==> config.mk <==
export PLATFORM = ihp-sg13g2
export DESIGN_NAME = pipe_writeback
export DESIGN_NICKNAME = d
export VERILOG_FILES = /design/src/rtl/pipe_writeback.sv
export SDC_FILE = /design/constraint.sdc
export NUM_CORES = 2
export LEC_CHECK = 0
export CORE_MARGIN = 20
export CORE_UTILIZATION = 40
export CTS_BUF_LIST = sg13g2_buf_8
export DETAILED_ROUTE_END_ITERATION = 10
export DONT_BUFFER_PORTS = 1
export HOLD_SLACK_MARGIN = 0.06
export PLACE_DENSITY_LB_ADDON = 0.05
export SETUP_SLACK_MARGIN = 0.4
export SLEW_MARGIN = 20
export SYNTH_ARGS = -nofsm -noshare
export SYNTH_HDL_FRONTEND = slang
export SYNTH_SLANG_ARGS = --single-unit
==> constraint.sdc <==
create_clock -name clk -period 2.2 [get_ports clk]
set_input_delay 0.33 -clock clk [delete_from_list [all_inputs] [get_ports clk]]
set_output_delay 0.33 -clock clk [all_outputs]
set_load 0.005 [all_outputs]
==> src/rtl/pipe_writeback.sv <==
// Result writeback stage: queues pipe results behind the external (load) writer
// and retires them in order into a 32-entry register file with a busy scoreboard.
module pipe_writeback #(
  parameter int WIDTH = 32,
  parameter int DEPTH = 4
) (
  input  logic                     clk,
  input  logic                     rst,
  input  logic                     issue_valid,
  input  logic [4:0]               issue_rd,
  input  logic                     res_valid,
  input  logic [WIDTH-1:0]         res_data,
  input  logic [4:0]               res_rd,
  input  logic                     ext_wr_en,
  input  logic [4:0]               ext_wr_rd,
  input  logic [WIDTH-1:0]         ext_wr_data,
  input  logic [4:0]               rd_a_addr,
  input  logic [4:0]               rd_b_addr,
  output logic [WIDTH-1:0]         rd_a_data,
  output logic [WIDTH-1:0]         rd_b_data,
  output logic                     rd_a_busy,
  output logic                     rd_b_busy,
  output logic                     fifo_full,
  output logic [$clog2(DEPTH):0]   fifo_count,
  output logic                     ovf
);

  localparam int AW = $clog2(DEPTH);
  localparam logic [AW:0] L_FULL = (AW+1)'(DEPTH);

  logic [WIDTH-1:0] r_rf     [32];
  logic [31:0]      r_busy;
  logic [4:0]       r_q_rd   [DEPTH];
  logic [WIDTH-1:0] r_q_data [DEPTH];
  logic [AW-1:0]    r_head;
  logic [AW-1:0]    r_tail;
  logic [AW:0]      r_count;
  logic             r_ovf;

  logic             w_res_ok;
  logic             w_full;
  logic             w_pop;
  logic             w_push;
  logic             w_ext;
  logic             w_wr_en;
  logic [4:0]       w_wr_addr;
  logic [WIDTH-1:0] w_wr_data;
  logic [4:0]       w_head_rd;
  logic [31:0]      w_busy_nxt;

  function automatic logic [WIDTH-1:0] read_port(
    input logic [4:0]       addr,
    input logic             wr_en,
    input logic [4:0]       wr_addr,
    input logic [WIDTH-1:0] wr_data,
    input logic [WIDTH-1:0] rf_val
  );
    if (addr == 5'd0)
      return '0;
    else if (wr_en && (wr_addr == addr))
      return wr_data;
    else
      return rf_val;
  endfunction

  assign w_res_ok  = res_valid && (res_rd != 5'd0);
  assign w_full    = (r_count == L_FULL);
  // The external writer owns the single write port; the FIFO drains only when it is idle.
  assign w_pop     = (r_count != '0) && !ext_wr_en;
  assign w_push    = w_res_ok && (!w_full || w_pop);
  assign w_ext     = ext_wr_en && (ext_wr_rd != 5'd0);
  assign w_head_rd = r_q_rd[r_head];

  assign w_wr_en   = w_ext || (w_pop && (w_head_rd != 5'd0));
  assign w_wr_addr = w_ext ? ext_wr_rd : w_head_rd;
  assign w_wr_data = w_ext ? ext_wr_data : r_q_data[r_head];

  // Clear from the retiring result first so a same-edge issue to that register wins.
  always_comb begin
    w_busy_nxt = r_busy;
    if (w_pop)
      w_busy_nxt[w_head_rd] = 1'b0;
    if (issue_valid)
      w_busy_nxt[issue_rd] = 1'b1;
    w_busy_nxt[0] = 1'b0;
  end

  always_ff @(posedge clk) begin
    if (rst) begin
      for (int i = 0; i < 32; i++)
        r_rf[i] <= '0;
      r_busy  <= '0;
      r_head  <= '0;
      r_tail  <= '0;
      r_count <= '0;
      r_ovf   <= 1'b0;
    end else begin
      if (w_wr_en)
        r_rf[w_wr_addr] <= w_wr_data;
      r_busy <= w_busy_nxt;
      if (w_push)
        r_tail <= r_tail + 1'b1;
      if (w_pop)
        r_head <= r_head + 1'b1;
      case ({w_push, w_pop})
        2'b10:   r_count <= r_count + 1'b1;
        2'b01:   r_count <= r_count - 1'b1;
        default: r_count <= r_count;
      endcase
      if (w_res_ok && w_full && !w_pop)
        r_ovf <= 1'b1;
    end
  end

  // Queue storage carries data only; occupancy is tracked by the control registers above.
  always_ff @(posedge clk) begin
    if (w_push) begin
      r_q_rd[r_tail]   <= res_rd;
      r_q_data[r_tail] <= res_data;
    end
  end

  assign rd_a_data  = read_port(rd_a_addr, w_wr_en, w_wr_addr, w_wr_data, r_rf[rd_a_addr]);
  assign rd_b_data  = read_port(rd_b_addr, w_wr_en, w_wr_addr, w_wr_data, r_rf[rd_b_addr]);
  assign rd_a_busy  = r_busy[rd_a_addr];
  assign rd_b_busy  = r_busy[rd_b_addr];
  assign fifo_full  = w_full;
  assign fifo_count = r_count;
  assign ovf        = r_ovf;

endmodule

==> results.sh <==
export IMPL_status="finished with violations"
export IMPL_violations_in_the_final_reports="fanout limit, setup timing"
export IMPL_cts_root_buf="sg13g2_buf_8"
export IMPL_tritoncts_num_sinks=1181
export IMPL_buffer_ports_inserted=0
export IMPL_pwr_total_w=0.0518
export IMPL_maxSlewViolCount=0
export IMPL_routed_via_density=6.59
export IMPL_number_of_drc_violations_after_detailed_routing=0
export IMPL_tapcell_inserted=0
export IMPL_finalSetupTns_ps=-25490
export IMPL_route_detailed_wl_per_inst_um=46.6
export IMPL_synth_cells=5891
export IMPL_crit_required_ps=1870
export IMPL_overflow=0
export IMPL_antenna_found_initial=3
export IMPL_initial_core_utilization_pct=40.4
export IMPL_clock_latency_ps=520
export IMPL_grt_setup_unrepaired="yes"
export IMPL_floorplan_rows=148
export IMPL_synth_seq_area_share_pct=45.3
export IMPL_clock_tree_htree_level_count=5
export IMPL_powerDensity_nw_per_um2=335
export IMPL_fin_worst_hold_slack_ps=144
export IMPL_setup_reg_to_reg_worst_slack_ps=30
export IMPL_synth_compound_area_share_pct=7.15
export IMPL_worstSetupPathType="reg2out"
export IMPL_yosys_warnings=1
export IMPL_fanout_violations=11
export IMPL_number_of_buffers_inserted_during_clock_tree_synthesis=198
export IMPL_yosysTopAreaCell="sg13g2_dfrbpq_1"
export IMPL_avgSynthCellArea_um2=21.7
export IMPL_synthToLayoutAreaGrowth_pct=20.9
export IMPL_synth_simple_gate_area_share_pct=9.98
export IMPL_ir_worst_vdd_mv=8.81
export IMPL_detail_route_iter0_violations=2701
export IMPL_clkTransAtPathRegs_ps=40
export IMPL_cts_root_to_sink_buffers=4
export IMPL_yosys_register_bits=1181
export IMPL_routabilityCongestion=0.487
export IMPL_skew_ps=18.1
export IMPL_timing_slew_headroom_pct=74.4
export IMPL_ys_top_cells_by_area="sg13g2_dfrbpq_1 45%, sg13g2_mux2_1 16%, sg13g2_mux4_1 14%, sg13g2_nor2b_1 5.1%, sg13g2_o21ai_1 3.1%"
export IMPL_die_width_um=605
export IMPL_detail_route_first_pass_iterations=5
export IMPL_number_of_global_route_vias_before_repair=52500
export IMPL_synth_top_flop_cell="sg13g2_dfrbpq_1"
export IMPL_dp_final_hpwl_um=242000
export IMPL_finalCritPeriodShare_pct=121
export IMPL_most_common_cell_in_the_netlist="sg13g2_dfrbpq_1"
export IMPL_post_route_min_period_ps=2650
export IMPL_critical_path_peak_fanout=8
export IMPL_final_nets=7828
export IMPL_worstSetupStartpointType="flip-flop"
export IMPL_setup_viol=64
export IMPL_floorplan_die_height_um=605
export IMPL_critical_path_at_ps=2320
export IMPL_fmax_mhz=377
export IMPL_antenna_left=0
export IMPL_final_setup_worst_slack_ps=-452
export IMPL_maxCapViolCount=0
export IMPL_synth_cells_most_frequent="1181 x sg13g2_dfrbpq_1, 1115 x sg13g2_mux2_1, 712 x sg13g2_nor2b_1"
export IMPL_utilization_pct=48.9
export IMPL_ios=165
export IMPL_drive_gt1_share_pct=12.8
export IMPL_grtUsageTotal_pct=11.8
export IMPL_netlist_cell_type_count=40
export IMPL_fp_coreArea_um2=316000
export IMPL_grt_first_pass_wirelength_um=480000
export IMPL_die_area_um2=366000
export IMPL_hold_viol_final=0
export IMPL_min_path_type="in2reg"
export IMPL_xor_xnor_share_of_the_synthesized_area_pct=0.171
export IMPL_synthMuxAreaShare_pct=29.6
export IMPL_post_synth_top_area_share_pct=45.3
export IMPL_grt_max_degree=351
export IMPL_worst_setup_path_end_kind="output pin"
export IMPL_worst_slew_pin_slew_ps=642
export IMPL_total_via_count_after_detailed_routing=51100
export IMPL_mappedNetlistArea_um2=128000
export IMPL_power_leakage_nw=11200
export IMPL_combinational_family_with_the_most_area_after_synthesis="multiplexers"
export IMPL_drt_total_wl_um=362000
export IMPL_tritoncts="built"
per-layer routing:
layer | routed length [µm] | share of wire (%) | vias up | GRT usage, %
Metal4 | 7980 | 2.2 | 21 | 0.205
Metal2 | 175000 | 48 | 24800 | 26.1
Metal3 | 178000 | 49 | 906 | 21.3
Metal5 | 510 | 0.14 | - | 0.0474
Metal1 | - | - | 25400 | -
cell type report:
cell class / instances / area [µm²]
clock inverters: 6 / 41.7
flip-flops and latches: 1181 / 57900
repair buffers: 1194 / 22600
tie cells: 1181 / 8570
inverters: 42 / 236
clock buffers: 209 / 4930
diodes: 7 / 38.1
fillers: 17400 / 161000
multi-input cells: 3936 / 60000
sequential cells by signal, indices dropped and copies added (netlist names), named ones only:
name,flops
ovf,1
fifo_count,3
r_tail,2
r_q_rd,20
r_busy,31
r_q_data,128
r_head,2
r_rf,992
critical path, stage by stage, from the launching register on:
cell and delay [ps]:
sg13g2_dfrbpq_1 190, sg13g2_buf_8 100, sg13g2_mux4_1 300, sg13g2_a22oi_1 160
sg13g2_buf_1 110, sg13g2_xnor2_1 70, sg13g2_nor4_2 140, sg13g2_nand3_1 160
sg13g2_buf_8 160, sg13g2_buf_8 100, sg13g2_buf_16 70, sg13g2_buf_16 80
sg13g2_mux2_1 160
path summary, 6_finish.rpt:
kind                   start            end  cells past startpoint
max                flip-flop  rd_a_data[24]                     12
min reg2reg     r_rf[16][25]   r_rf[16][25]                      2
max reg2reg        flip-flop   r_rf[20][11]                     17
min          ext_wr_data[17]   r_rf[16][17]                      2
report_power, final:
group / internal [W] / total [W] / switching (W)
Sequential: 0.0307 / 0.0312 / 0.000499
Clock: 0.00703 / 0.0132 / 0.00613
Combinational: 0.00393 / 0.00734 / 0.00341
timing repair:
action                                  4_1_cts  5_1_grt
hold buffers                                 67        6
endpoints found under the setup margin     1102     1173
endpoints found under the hold margin       279        9
resized for setup                           359      172
setup buffers                                79       62
pin swaps                                   106       76
gates cloned                                  0        6
placed cells by master (no fill, tap or decap), drive strengths merged, types with 34 or more instances in the layout:
master       instances
a21o                73
a21oi              187
a221oi              34
a22oi              190
and2                56
buf               1330
dfrbpq            1181
dlygate4sd3         73
inv                 48
mux2              1115
mux4               461
nand2              105
nand2b              56
nand3              333
nor2               121
nor2b              713
o21ai              435
tiehi             1181
per-stage QoR:
| stage | cell area, µm² | worst slack [ps] | std cells |
|---|---|---|---|
| final | 154000 | -452 | 7756 |
| after global routing | 154000 | -747 | 7751 |
| after CTS | 150000 | -738 | 7538 |
| after detailed placement | 140000 | -975 | 7177 |
| after global placement | 140000 | -755 | 7174 |
| after floorplan | 136000 | 212 | 7071 |
cell families after synthesis:
group / count (synthesis)
multiplexers: 1576
AND/OR/NAND/NOR: 1426
flip-flops: 1181
AO/OA/AOI/OAI: 919
buffers and inverters: 773
XOR/XNOR: 15
other: 1
Note: power is estimated with default switching activity, not from simulation.
